[src/rtl/mips_boot_loader.sv]
// ---------------------------------------------------------------------------
// mips_boot_loader
//
// Purpose:
//    Upstream loader for the single-cycle MIPS core. It receives a byte
//    stream over a valid/ready handshake and assembles big-endian 32-bit
//    words. It writes those words into the instruction RAM write port, and
//    it holds the core in reset until a complete image has been written.
//
//    Stream: length high byte, length low byte (word count N), then N x 4
//    data bytes, each word most-significant byte first. When the
//    BOOT_CHECKSUM_EN macro is defined, one trailing checksum byte follows.
//    That byte must equal the XOR of every byte before it.
//
// Configuration macro:
//    BOOT_CHECKSUM_EN - compiles in the CHECK state and the checksum logic.
//                       Without it, the loader enters DONE straight after
//                       the last data byte.
//
// Parameters:
//    DW - instruction word width (must be 32, four bytes per word)
//    AW - instruction RAM word-address width (capacity 2**AW words)
//
// Ports:
//    clk        in   system clock, rising edge
//    rst        in   synchronous active-high reset
//    start      in   begin a load (honoured only in IDLE, DONE, ERR)
//    rx_valid   in   input byte valid
//    rx_data    in   input byte
//    rx_ready   out  loader can accept a byte this cycle
//    imem_we    out  instruction RAM write enable (single-cycle pulse)
//    imem_addr  out  instruction RAM word address
//    imem_wdata out  instruction word
//    core_rst   out  reset to the MIPS core, low only in DONE
//    busy       out  load in progress
//    done       out  image loaded (sticky until start or rst)
//    err        out  load failed (sticky until start or rst)
// ---------------------------------------------------------------------------
module mips_boot_loader #(
   parameter int DW = 32,
   parameter int AW = 8
) (
   input  logic          clk,
   input  logic          rst,
   input  logic          start,
   input  logic          rx_valid,
   input  logic [7:0]    rx_data,
   output logic          rx_ready,
   output logic          imem_we,
   output logic [AW-1:0] imem_addr,
   output logic [DW-1:0] imem_wdata,
   output logic          core_rst,
   output logic          busy,
   output logic          done,
   output logic          err
);

   // Largest legal word count. It is 17 bits wide so that AW = 16 still fits.
   localparam logic [16:0] MAX_WORDS = 17'(2 ** AW);

`ifdef BOOT_CHECKSUM_EN
   typedef enum logic [2:0] {
      IDLE, LEN_HI, LEN_LO, DATA, CHECK, DONE, ERR
   } state_t;
   // After the last data byte, the checksum byte is still outstanding.
   localparam state_t LOAD_END = CHECK;
`else
   typedef enum logic [2:0] {
      IDLE, LEN_HI, LEN_LO, DATA, DONE, ERR
   } state_t;
   localparam state_t LOAD_END = DONE;
`endif

   state_t      state;
   state_t      state_next;

   logic [7:0]  len_hi;
   logic [15:0] length;
   logic [15:0] length_in;
   logic [15:0] word_cnt;
   logic [15:0] word_cnt_inc;
   logic [1:0]  byte_cnt;
   logic [23:0] word_sr;
   logic        accept;
   logic        start_load;
   logic        word_byte_last;

`ifdef BOOT_CHECKSUM_EN
   logic [7:0]  checksum;
`endif

   // The length is complete once the low byte arrives, so decisions in
   // LEN_LO use the incoming byte directly rather than a registered copy.
   assign length_in      = {len_hi, rx_data};
   assign word_cnt_inc   = word_cnt + 16'd1;
   assign word_byte_last = (byte_cnt == 2'd3);

   // busy covers every state that consumes stream bytes.
   always_comb begin
      busy = 1'b0;
      case (state)
         LEN_HI, LEN_LO, DATA: busy = 1'b1;
`ifdef BOOT_CHECKSUM_EN
         CHECK:                busy = 1'b1;
`endif
         default:              busy = 1'b0;
      endcase
   end

   // The cycle in which a word is written is a deliberate bubble. Holding
   // ready low there keeps the write and the next byte from overlapping.
   assign rx_ready = busy & ~imem_we;
   assign accept   = rx_valid & rx_ready;
   assign done     = (state == DONE);
   assign err      = (state == ERR);
   assign core_rst = (state != DONE);

   // State register.
   always_ff @(posedge clk) begin
      if (rst) begin
         state <= IDLE;
      end else begin
         state <= state_next;
      end
   end

   // Next-state logic. start_load marks the single cycle in which a new load
   // is accepted, so that the datapath can clear its counters.
   always_comb begin
      state_next = state;
      start_load = 1'b0;
      case (state)
         IDLE: begin
            if (start) begin
               state_next = LEN_HI;
               start_load = 1'b1;
            end
         end
         LEN_HI: begin
            if (accept) begin
               state_next = LEN_LO;
            end
         end
         LEN_LO: begin
            if (accept) begin
               if ({1'b0, length_in} > MAX_WORDS) begin
                  state_next = ERR;
               end else if (length_in == 16'd0) begin
                  state_next = LOAD_END;
               end else begin
                  state_next = DATA;
               end
            end
         end
         DATA: begin
            if (accept && word_byte_last && (word_cnt_inc == length)) begin
               state_next = LOAD_END;
            end
         end
`ifdef BOOT_CHECKSUM_EN
         CHECK: begin
            if (accept) begin
               state_next = (rx_data == checksum) ? DONE : ERR;
            end
         end
`endif
         DONE, ERR: begin
            if (start) begin
               state_next = LEN_HI;
               start_load = 1'b1;
            end
         end
         default: state_next = IDLE;
      endcase
   end

   // Word assembly and the instruction RAM write port. The first three bytes
   // of a word collect in word_sr. The fourth byte completes the word, and
   // the word is registered to imem_wdata together with a one-cycle write
   // pulse. The address advances in the write cycle, so that the write uses
   // the current address. The address holds at its top value instead of
   // wrapping, because a maximum-length image ends there.
   always_ff @(posedge clk) begin
      if (rst) begin
         len_hi     <= 8'h00;
         length     <= 16'h0000;
         word_cnt   <= 16'h0000;
         byte_cnt   <= 2'd0;
         word_sr    <= 24'h000000;
         imem_we    <= 1'b0;
         imem_addr  <= '0;
         imem_wdata <= '0;
      end else begin
         imem_we <= 1'b0;
         if (start_load) begin
            word_cnt  <= 16'h0000;
            byte_cnt  <= 2'd0;
            imem_addr <= '0;
         end else begin
            if (imem_we && (imem_addr != {AW{1'b1}})) begin
               imem_addr <= imem_addr + 1'b1;
            end
            if (accept) begin
               case (state)
                  LEN_HI: len_hi <= rx_data;
                  LEN_LO: length <= length_in;
                  DATA: begin
                     byte_cnt <= byte_cnt + 2'd1;
                     if (word_byte_last) begin
                        imem_wdata <= {word_sr, rx_data};
                        imem_we    <= 1'b1;
                        word_cnt   <= word_cnt_inc;
                     end else begin
                        word_sr <= {word_sr[15:0], rx_data};
                     end
                  end
                  default: ;
               endcase
            end
         end
      end
   end

`ifdef BOOT_CHECKSUM_EN
   // Running XOR over the length and data bytes. The checksum byte itself
   // arrives in CHECK, is compared against this value, and is not folded in.
   always_ff @(posedge clk) begin
      if (rst) begin
         checksum <= 8'h00;
      end else if (start_load) begin
         checksum <= 8'h00;
      end else if (accept && (state != CHECK)) begin
         checksum <= checksum ^ rx_data;
      end
   end
`endif

endmodule

[config.mk]
export PLATFORM = asap7
export DESIGN_NAME = mips_boot_loader
export DESIGN_NICKNAME = d
export VERILOG_FILES = /design/src/rtl/mips_boot_loader.sv
export SDC_FILE = /design/constraint.sdc
export NUM_CORES = 1
export LEC_CHECK = 0
export ABC_AREA = 1
export BUFFER_PORTS_ARGS = -buffer_cell BUFx2_ASAP7_75t_R
export CAP_MARGIN = 20
export CORE_MARGIN = 1.2
export CORE_UTILIZATION = 50
export CORNER = BC
export CTS_CLUSTER_DIAMETER = 25
export DETAILED_ROUTE_END_ITERATION = 8
export PLACE_DENSITY = 0.71
export SYNTH_ARGS = -nofsm -noshare
export SYNTH_HDL_FRONTEND = slang
export SYNTH_SLANG_ARGS = --single-unit
[constraint.sdc]
# times in ps, capacitances in fF
create_clock -name clk -period 330 [get_ports clk]
set_input_delay 33 -clock clk [delete_from_list [all_inputs] [get_ports clk]]
set_output_delay 33 -clock clk [all_outputs]
set_load 1 [all_outputs]
==> metrics.md, run 1 <==
| Metric | Value |
|---|---|
| Peak supply drop | 4.14 mV |
| Share of cells above drive strength 1 | 38.4% |
| Final setup viols | 0 |
| Worst Hold Class | input pin to register |
| Clock tree buffer depth | 2 |
| Synth-to-layout area growth | 10.5% |
| Clock Latency Late Sink | 51 ps |
| RSZ-0062 raised after global routing | false |
| Pwr/cell area | 12800 nW/um^2 |
| Tot GR Track Use | 7.70% |
| WP data arrival | 313 ps |
| WL/cell | 1.70 microns |
| Routed wl M4 | 111 microns |
| Diodes inserted | 0 |
| Final hold vios | 0 |
| Clock Pin Slew Worst Setup and Hold Paths | 24 ps |
| Syn_area_per_cell | 0.123 sq um |
| GP Congestion | 0.545 |
| Worst Skew | 3.45 ps |
| 1st-iter DRT viols | 168 |
| Critical path endpoint category | register |
| Core area | 158 sq um |
| Io pins | 58 |
| Vias | 5378 |
| Crit path time final | 270 ps |
| Area share of fa/ha/maj cells after synthesis | 0% |
| Kind of critical path | register to register |
| Vias in the first global route | 5127 |
| Postcts setup bufs | 0 |
| Post-CTS Resized | 0 |
| Hold WS | 8.93 ps |
| Die H | 15.2 microns |
| Worst slew pin tran | 112 ps |
| Total gr overflow | 0 |
| PortBufs | 57 |
| Routed Antenna Nets | 0 |
| Fmax | 3700 MHz |
| Sequential-to-total area share from yosys stat | 39.0% |
| Yosys warning total | 1 |
| CTS tree | done |
| Rel. slew slack | 65.0% |
| Initial core utilization | 51.9% |
| Die Width | 15.2 microns |
| CTS Buf Count | 9 |
| Main combinational cell family by area after synthesis | compound AO/OA/AOI/OAI gates |
| Crit Path Max Fanout | 35 |
| Outcome | finished clean |
| Routed wire length | 1390 microns |
| M2 wire length | 592 microns |
| Syn Inst Count | 668 |
| Clock Tree Root | BUFx4 |
| H-tree depth | 3 |
| Post-detail-place hpwl | 1020 microns |
| Synth Register Bits | 110 |
| Final-report max-slew violation count | 0 |
| Req. time, crit path | 373 ps |
| Vias per inst | 6.59 |
| Simple-gate share of the synthesized area | 22.4% |
| Netlist cell types | 31 |
| # rows | 46 |
| Syn Nets | 680 |
| Layout net count | 732 |
| WL M3 | 655 microns |
| Clock sinks | 110 |
| Compound-Gate Fraction of Synth Area | 23.9% |
| XOR/XNOR Fraction of Synth Area | 4.12% |
| Final period util | 81.9% |
| First-pass GRT wire length | 2340 microns |
| Largest net degree at the start of global routing | 58 |
| Drt first pass iters | 3 |
| Setup TNS | 0 ps |
| DR DRC count | 0 |
| Post-Syn Area | 82.2 sq um |
| Max-cap violations | 0 |
| Type of origin of the critical path | register |
| Die area | 232 sq um |
| Leak | 0.0636 uW |
per-layer routing:
layer  GRT usage (%)  part of all wire, %  up-vias
M2              18.1                   43     2902
M3              14.9                   47      224
M7                 0                    0        -
M4              2.29                  8.0       37
M5              2.21                  2.2        0
M6                 0                    0        0
M1                 -                    -     2215
sequential cells by signal, indices dropped and copies added (netlist names):
name	cells
imem_wdata	32
word_sr	24
length	16
word_cnt	16
imem_addr	8
len_hi	8
state	3
byte_cnt	2
imem_we	1
area by class of cell:
type                    count  area, sq um
well taps                  92         2.68
clock inverters             2        0.700
flip-flops and latches    110         32.1
clock buffers              13         2.30
fillers                   832         67.5
multi-input cells         390         41.5
inverters                 135         6.01
repair buffers             74         5.54
metrics by stage:
| step | instance area [sq um] | power [uW] | cells | worst slack, ps | util [%] |
|---|---|---|---|---|---|
| after floorplan | 82.2 | 776 | 668 | 89.8 | - |
| after detailed placement | 87.0 | 801 | 790 | 63.5 | 54.9 |
| after CTS | 90.8 | 1170 | 816 | 64.7 | 57.4 |
| final | 90.8 | 1160 | 816 | 59.8 | 57.4 |
| after global routing | 90.8 | 1190 | 816 | 52.5 | 57.4 |
| after global placement | 87.0 | 799 | 790 | 69.1 | 54.9 |
cell families (layout without fill, tap and decap cells):
family | count (synthesis) | count (layout)
flip-flops | 110 | 110
XOR/XNOR | 21 | 21
AO/OA/AOI/OAI | 182 | 182
buffers and inverters | 168 | 224
AND/OR/NAND/NOR | 187 | 187
cell usage in the layout (no fill, tap or decap):
| master | count |
|---|---|
| NOR2x2 | 8 |
| INVx2 | 5 |
| AO32x1 | 1 |
| NAND2x2 | 7 |
| INVx3 | 1 |
| BUFx4 | 9 |
| BUFx3 | 5 |
| BUFx6f | 1 |
| BUFx24 | 3 |
| DFFHQNx1 | 110 |
| AND2x4 | 1 |
| CKINVDCx6p67 | 2 |
| OAI21x1 | 14 |
| XNOR2x2 | 1 |
| OR4x1 | 4 |
| OA21x2 | 86 |
| AND3x1 | 12 |
| AO21x1 | 11 |
| OR2x2 | 1 |
| NAND3x2 | 1 |
| AND4x1 | 1 |
| XOR2x1 | 1 |
| XOR2x2 | 19 |
| BUFx2 | 69 |
| INVx1 | 129 |
| NAND2x1 | 82 |
| OR5x1 | 2 |
| OA211x2 | 51 |
| NOR2x1 | 49 |
| AOI21x1 | 19 |
| NOR3x1 | 4 |
| AND2x2 | 8 |
| NAND3x1 | 7 |
final timing paths:
| kind | slack (ps) | endpoint | start | cells after the start |
|---|---|---|---|---|
| max | 60 | imem_wdata[11]$_SDFFE_PP0P_ | state[1]$_SDFFE_PP0P_ | 8 |
| min | 9 | imem_wdata[3]$_SDFFE_PP0P_ | rx_data[3] | 3 |
| max reg2reg | 60 | imem_wdata[11]$_SDFFE_PP0P_ | state[1]$_SDFFE_PP0P_ | 8 |
| min reg2reg | 45 | imem_wdata[25]$_SDFFE_PP0P_ | word_sr[17]$_SDFFE_PP0P_ | 2 |
timing repair:
action,4_1_cts,5_1_grt
endpoints found under the setup margin,0,0
hold buffers,11,0
endpoints found under the hold margin,10,0
synth_stat cells, drive strengths merged:
library cell	n	area share (%)
INV	135	7.3
DFFHQN	110	39
NAND2	89	10
OA21	86	11
NOR2	57	6.6
OA211	51	7.2
BUF	33	3.2
XOR2	20	3.9
AOI21	19	2.7
OAI21	14	2.0
AND3	12	1.3
AO21	11	1.2
AND2	9	1.0
NAND3	8	1.7
NOR3	4	0.78
OR4	4	0.50
OR5	2	0.28
AND4	1	0.12
AO32	1	0.14
OR2	1	0.11
XNOR2	1	0.20
power by group:
group	switching, uW	internal, uW
Sequential	20.0	537
Combinational	130	95.3
Clock	180	198
critical path, cell delays in order, from the launching register on:
cell and delay (ps):
DFFHQNx1 56, INVx1 20, AND3x1 21, INVx1 13, NOR2x1 21, AND2x4 22
INVx2 41, BUFx3 37, OA21x2 20
Power figures use the tool's default switching activity.
==> run 2: changes to the inputs <==
--- a/config.mk
+++ b/config.mk
@@ -13,7 +13,7 @@
 export CORNER = BC
 export CTS_CLUSTER_DIAMETER = 25
 export DETAILED_ROUTE_END_ITERATION = 8
-export PLACE_DENSITY = 0.71
+export PLACE_DENSITY = 0.73
 export SYNTH_ARGS = -nofsm -noshare
 export SYNTH_HDL_FRONTEND = slang
 export SYNTH_SLANG_ARGS = --single-unit
==> constraint.sdc (replaced) <==
# times in ps, capacitances in fF
create_clock -name clk -period 230 [get_ports clk]
set_input_delay 23 -clock clk [delete_from_list [all_inputs] [get_ports clk]]
set_output_delay 23 -clock clk [all_outputs]
set_load 1 [all_outputs]
==> run 2 against run 1 <==
Global-route usage rose by 0.26 points. Largest cell class unchanged. The run now ends with setup timing unresolved. Final area up 5.3%. Register-to-register slack worse by 79 ps. Clock power grew 26%. Die area unchanged. Hold slack worse by 6.2 ps. Critical path depth did not move. Utilization grew 3.0 points. First-iteration DRC count shrank 39%. Clock-buffer cell count shrank 3. Largest power group unchanged.
==> metrics.md, run 2 (same netlist as run 1, synthesis figures left out) <==
| Metric | Value |
|---|---|
| Vias in the first global route | 5384 |
| Leak | 0.0701 uW |
| Final hold vios | 0 |
| Pwr/cell area | 17000 nW/um^2 |
| WP data arrival | 293 ps |
| Largest net degree at the start of global routing | 39 |
| Sequential share of power | 48.8% |
| Routed wire length | 1480 microns |
| Outcome | finished, violations left |
| H-tree depth | 3 |
| CP cell instances | INVx1, AND3x1, INVx1, NOR2x1, AND2x4, BUFx6f, OA21x2, OA21x2 |
| Crit Path Max Fanout | 38 |
| CTS Buf Count | 9 |
| Routed Antenna Nets | 0 |
| Most common cell after layout, fill and taps aside | INVx1 |
| Initial core utilization | 51.9% |
| Switching share of total power | 31.6% |
| Worst slew pin tran | 99.2 ps |
| # rows | 46 |
| Reg2Reg Depth | 8 |
| Clock power frac | 29.2% |
| Post-detail-place hpwl | 1110 microns |
| Final period util | 108% |
| PortBufs | 57 |
| Biggest regs | imem_wdata x32, word_sr x24 |
| Most frequent cells in the layout | INVx1, DFFHQNx1, OA21x2 |
| Worst Hold Class | input pin to register |
| Slowest stage delay, CP | 50 ps |
| Layout net count | 779 |
| Crit path capture | imem_wdata[1]$_SDFFE_PP0P_ |
| RSZ-0062 raised after global routing | true |
| Share of cells above drive strength 1 | 43.4% |
| Hold WS | 2.73 ps |
| Layout fillers | 817 |
| WL/cell | 1.71 microns |
| Synth-to-layout area growth | 16.3% |
| Die area | 232 sq um |
| Reg-to-reg setup timing slack | -19 ps |
| Setup TNS | -457 ps |
| Failing checks | setup timing |
| Final WS setup | -18.8 ps |
| Die Width | 15.2 microns |
| Fmax | 4020 MHz |
| Kind of critical path | register to register |
| Clock Tree Root | BUFx4 |
| Core area | 158 sq um |
| Clock sinks | 110 |
| NetSw | 514 uW |
| Reg with most FFs | imem_wdata |
| Total power | 1630 uW |
| Diodes inserted | 0 |
| Crit path max-delay cell type | DFFHQNx1 |
| Io pins | 58 |
| Sequential cell area | 32.1 sq um |
| Clock tree buffer depth | 2 |
| Worst setup startpoint | state[0]$_SDFFE_PP0P_ |
| Final-report max-slew violation count | 0 |
| CTS tree | done |
| Finished Layout Cells | 864 |
| Combinational share of power | 22.0% |
| Peak supply drop | 6.89 mV |
| Max FFs per register | 32 |
| Crit path time final | 249 ps |
| Clock Latency Late Sink | 52 ps |
| Final setup viols | 35 |
| Worst Skew | 5.20 ps |
| Rel. slew slack | 69.0% |
| RR Endpoint | imem_wdata[1]$_SDFFE_PP0P_ |
| Total gr overflow | 0 |
| Int Pwr | 1110 uW |
| Worst slack, placed | -6.87 ps |
| R2R Path Start | state[0]$_SDFFE_PP0P_ |
| Type of origin of the critical path | register |
| DR DRC count | 0 |
| Vias | 5623 |
| Placed insts | 826 |
| Req. time, crit path | 274 ps |
| 1st-iter DRT viols | 102 |
| Max-cap violations | 0 |
| Area of the multi-input gates | 41.7 sq um |
| Critical path endpoint category | register |
| Vias per inst | 6.51 |
| Clock Pin Slew Worst Setup and Hold Paths | 27 ps |
| Die H | 15.2 microns |
| Drt first pass iters | 4 |
| First-pass GRT wire length | 2430 microns |
| GP Congestion | 0.547 |
| Tot GR Track Use | 7.96% |
run 2: changes by cell type in the layout (fill, tap and decap cells not counted), moves of 4 or more:
cell	previous run	this run
BUFx6f	1	10
DFFHQNx2	0	4
BUFx3	5	35
DFFHQNx1	110	106
BUFx2	69	75
run 2: final cells by class:
cell class / instances / share of cell area, %
Clock inverter: 6 / 1.63
Tap cell: 92 / 2.81
Multi-Input combinational cell: 390 / 43.6
Inverter: 135 / 6.32
Clock buffer: 10 / 1.42
Sequential cell: 110 / 33.6
Timing Repair Buffer: 121 / 10.6
run 2: power by group through the flow:
| stage | registers, uW | clock network (uW) | logic, uW |
|---|---|---|---|
| final | 795 | 475 | 358 |
| after global routing | 797 | 497 | 374 |
| after CTS | 795 | 477 | 358 |
| after detailed placement | 824 | 0 | 350 |
| after global placement | 824 | 0 | 346 |
| after floorplan | 822 | 0 | 292 |
run 2: how the worst min path moves through the flow:
stage | slack, ps | cells past startpoint | start | end
floorplan | 18 | 1 | rst | state[1]$_SDFFE_PP0P_
global placement | 37 | 2 | rst | state[2]$_SDFFE_PP0P_
detailed placement | 37 | 2 | rst | state[1]$_SDFFE_PP0P_
CTS | 2 | 4 | rst | state[0]$_SDFFE_PP0P_
global route | 2 | 4 | rst | state[0]$_SDFFE_PP0P_
finish | 3 | 4 | rst | state[0]$_SDFFE_PP0P_
run 2: per-layer routing:
layer	up-vias	GRT usage (%)	wire, microns
M5	0	1.73	27
M4	34	2.29	102
M2	3054	18.4	630
M6	0	0	0
M7	-	0	0
M3	225	16.1	714
M1	2310	-	-
run 2: what timing repair did:
action                                  4_1_cts  5_1_grt
pin swaps                                     1       22
endpoints found under the setup margin        3       45
gates resized for setup                       0        5
hold buffers                                 18        0
hold endpoints to repair                     11        0
setup buffers                                 0        4
run 2: critical path, delay by kind of cell (launching register included):
kind / cells / cell delay [ps]
and+or+nand+nor: 3 / 67
DFF: 1 / 50
AOI/OAI and AO/OA: 2 / 46
buffers and inverters: 3 / 46
run 2: per-stage QoR:
step	util [%]	cell area [sq um]
after CTS	60.1	95.1
final	60.4	95.6
after detailed placement	57.4	90.9
after floorplan	-	82.4
after global routing	60.4	95.6
after global placement	57.4	90.9
==> run 3: changes to the inputs <==
--- a/config.mk
+++ b/config.mk
@@ -14,6 +14,7 @@
 export CTS_CLUSTER_DIAMETER = 25
 export DETAILED_ROUTE_END_ITERATION = 8
 export PLACE_DENSITY = 0.73
+export SETUP_SLACK_MARGIN = 30.0
 export SYNTH_ARGS = -nofsm -noshare
 export SYNTH_HDL_FRONTEND = slang
 export SYNTH_SLANG_ARGS = --single-unit
==> run 3 against run 2 <==
The flow still finishes with violations (setup timing). Combinational power increased by 5%. Via count is 5.1% higher. Flip-flop and latch count did not move. Sequential power grew 0.6%. Largest cell class unchanged. Highest routed layer unchanged. Hold slack gained 2.5 ps. Sequential share of layout area decreased by 2.1 points. Clock power fell by 19%. Final area increased by 7.0%. First-iteration DRC count is 14% higher. Routed wire length up 14%.
==> metrics.md, run 3 (same netlist as run 1, synthesis figures left out) <==
| Metric | Value |
|---|---|
| Largest net degree at the start of global routing | 39 |
| CP top delay family | simple AND/OR/NAND/NOR gates |
| Synth-to-layout area growth | 24.5% |
| Leak | 0.0826 uW |
| Hold Crit Depth | 4 |
| Share of cells above drive strength 1 | 48.6% |
| Worst Hold Class | input pin to register |
| Die area | 232 sq um |
| Req. time, crit path | 272 ps |
| Crit Path Max Fanout | 3 |
| Critical path endpoint category | register |
| Worst slew pin tran | 71.5 ps |
| Max-cap violations | 0 |
| Setup TNS | -15.5 ps |
| Pwr/cell area | 15300 nW/um^2 |
| Failing checks | setup timing |
| Clock tree buffer depth | 2 |
| WP buf/inv | 2 |
| DR DRC count | 0 |
| Final WS setup | -6.51 ps |
| Crit path depth | 13 |
| Final setup viols | 3 |
| Initial core utilization | 51.9% |
| Fmax | 4230 MHz |
| # rows | 46 |
| CP cell instances | NOR2x2, NAND2x2, INVx1, NAND2x2, NOR2x2, NOR2x1, XOR2x2, INVx1, NAND2x1, NOR2x1, AOI21x1, OAI21x1, AOI21x1 |
| Peak supply drop | 5.01 mV |
| Post-detail-place hpwl | 1100 microns |
| Crit path max-delay cell type | DFFHQNx2 |
| CTS tree | done |
| Slowest stage delay, CP | 53 ps |
| Most common cell after layout, fill and taps aside | INVx1 |
| Kind of critical path | register to register |
| GP Congestion | 0.552 |
| Drt first pass iters | 4 |
| Vias | 5910 |
| Reg2Reg Depth | 13 |
| 1st-iter DRT viols | 116 |
| Routed Antenna Nets | 0 |
| PortBufs | 57 |
| Die Width | 15.2 microns |
| Reg with most FFs | imem_wdata |
| Diodes inserted | 0 |
| Routed wire length | 1680 microns |
| RSZ-0062 raised after global routing | true |
| Most frequent cells in the layout | INVx1, DFFHQNx1, OA21x2 |
| Crit path time final | 237 ps |
| Vias per inst | 6.57 |
| Max FFs per register | 32 |
| Worst Skew | 4.05 ps |
| Clock Pin Slew Worst Setup and Hold Paths | 24 ps |
| Rel. slew slack | 77.7% |
| Reg-to-reg setup timing slack | -7 ps |
| Final hold vios | 0 |
| Io pins | 58 |
| H-tree depth | 3 |
| Vias in the first global route | 5238 |
| Biggest regs | imem_wdata x32, word_sr x24 |
| Outcome | finished, violations left |
| Tot GR Track Use | 7.79% |
| CTS Buf Count | 9 |
| Core area | 158 sq um |
| Total gr overflow | 0 |
| WL/cell | 1.87 microns |
| Final period util | 103% |
| Layout fillers | 791 |
| First-pass GRT wire length | 2350 microns |
| Final-report max-slew violation count | 0 |
| WP data arrival | 279 ps |
| Die H | 15.2 microns |
| Type of origin of the critical path | register |
| Clock Tree Root | BUFx4 |
| Placed insts | 823 |
| Layout net count | 814 |
| Clock Latency Late Sink | 51 ps |
| Finished Layout Cells | 899 |
| Clock sinks | 110 |
-- run 3: repair_timing --
action,4_1_cts,5_1_grt
setup endpoints to repair,76,75
endpoints found under the hold margin,11,0
gates cloned,0,15
setup buffers,3,24
resized for setup,1,85
pin swaps,3,46
hold buffers,18,0
-- run 3: final timing paths --
check                                               from                          end
worst min register to register  word_sr[19]$_SDFFE_PP0P_  imem_wdata[27]$_SDFFE_PP0P_
worst max-delay path            word_cnt[3]$_SDFFE_PP0P_        state[2]$_SDFFE_PP0P_
worst min-delay path                                 rst        state[0]$_SDFFE_PP0P_
worst max register to register  word_cnt[3]$_SDFFE_PP0P_        state[2]$_SDFFE_PP0P_
-- run 3: final cells by class --
class                           instances  area [sq um]  area share (%)
Sequential cell                       110          32.2            31.5
Timing Repair Buffer                  154          16.2            15.9
Clock buffer                           11          1.06            1.04
Multi-Input combinational cell        390          42.6            41.7
Clock inverter                          5         0.948           0.927
Tap cell                               92          2.68            2.62
Inverter                              135          6.18            6.05
Timing Repair inverter                  2         0.292           0.285
-- run 3: metrics by stage --
stage / hold slack (ps) / cell area [sq um] / worst slack (ps) / power (uW) / utilization (%)
global placement: 35.7 / 90.9 / -3.91 / 1160 / 57.4
detailed placement: 36.6 / 90.9 / -10.8 / 1170 / 57.4
global route: 3.47 / 102 / -13.2 / 1600 / 64.6
floorplan: 17.7 / 83.1 / -3.59 / 1120 / -
CTS: 1.83 / 94.5 / -9.43 / 1540 / 59.7
finish: 5.27 / 102 / -6.51 / 1560 / 64.6
-- run 3: worst register-to-register path: stages (launching register included) --
cell	delay, ps
DFFHQNx2	53
NOR2x2	17
NAND2x2	15
INVx1	11
NAND2x2	15
NOR2x2	13
NOR2x1	12
XOR2x2	29
INVx1	7
NAND2x1	10
NOR2x1	12
AOI21x1	14
OAI21x1	11
AOI21x1	9
-- run 3: metal layers --
metal	up-vias	GRT usage (%)	routed length, microns
M2	3204	18.1	681
M5	0	1.77	27
M7	-	0	0
M1	2379	-	-
M3	292	15.7	824
M6	0	0	0
M4	35	2.28	146
-- run 3: where the power goes --
group | total, uW | switching (uW) | internal [uW]
Combinational | 377 | 208 | 169
Clock | 387 | 262 | 125
Sequential | 800 | 27.0 | 773
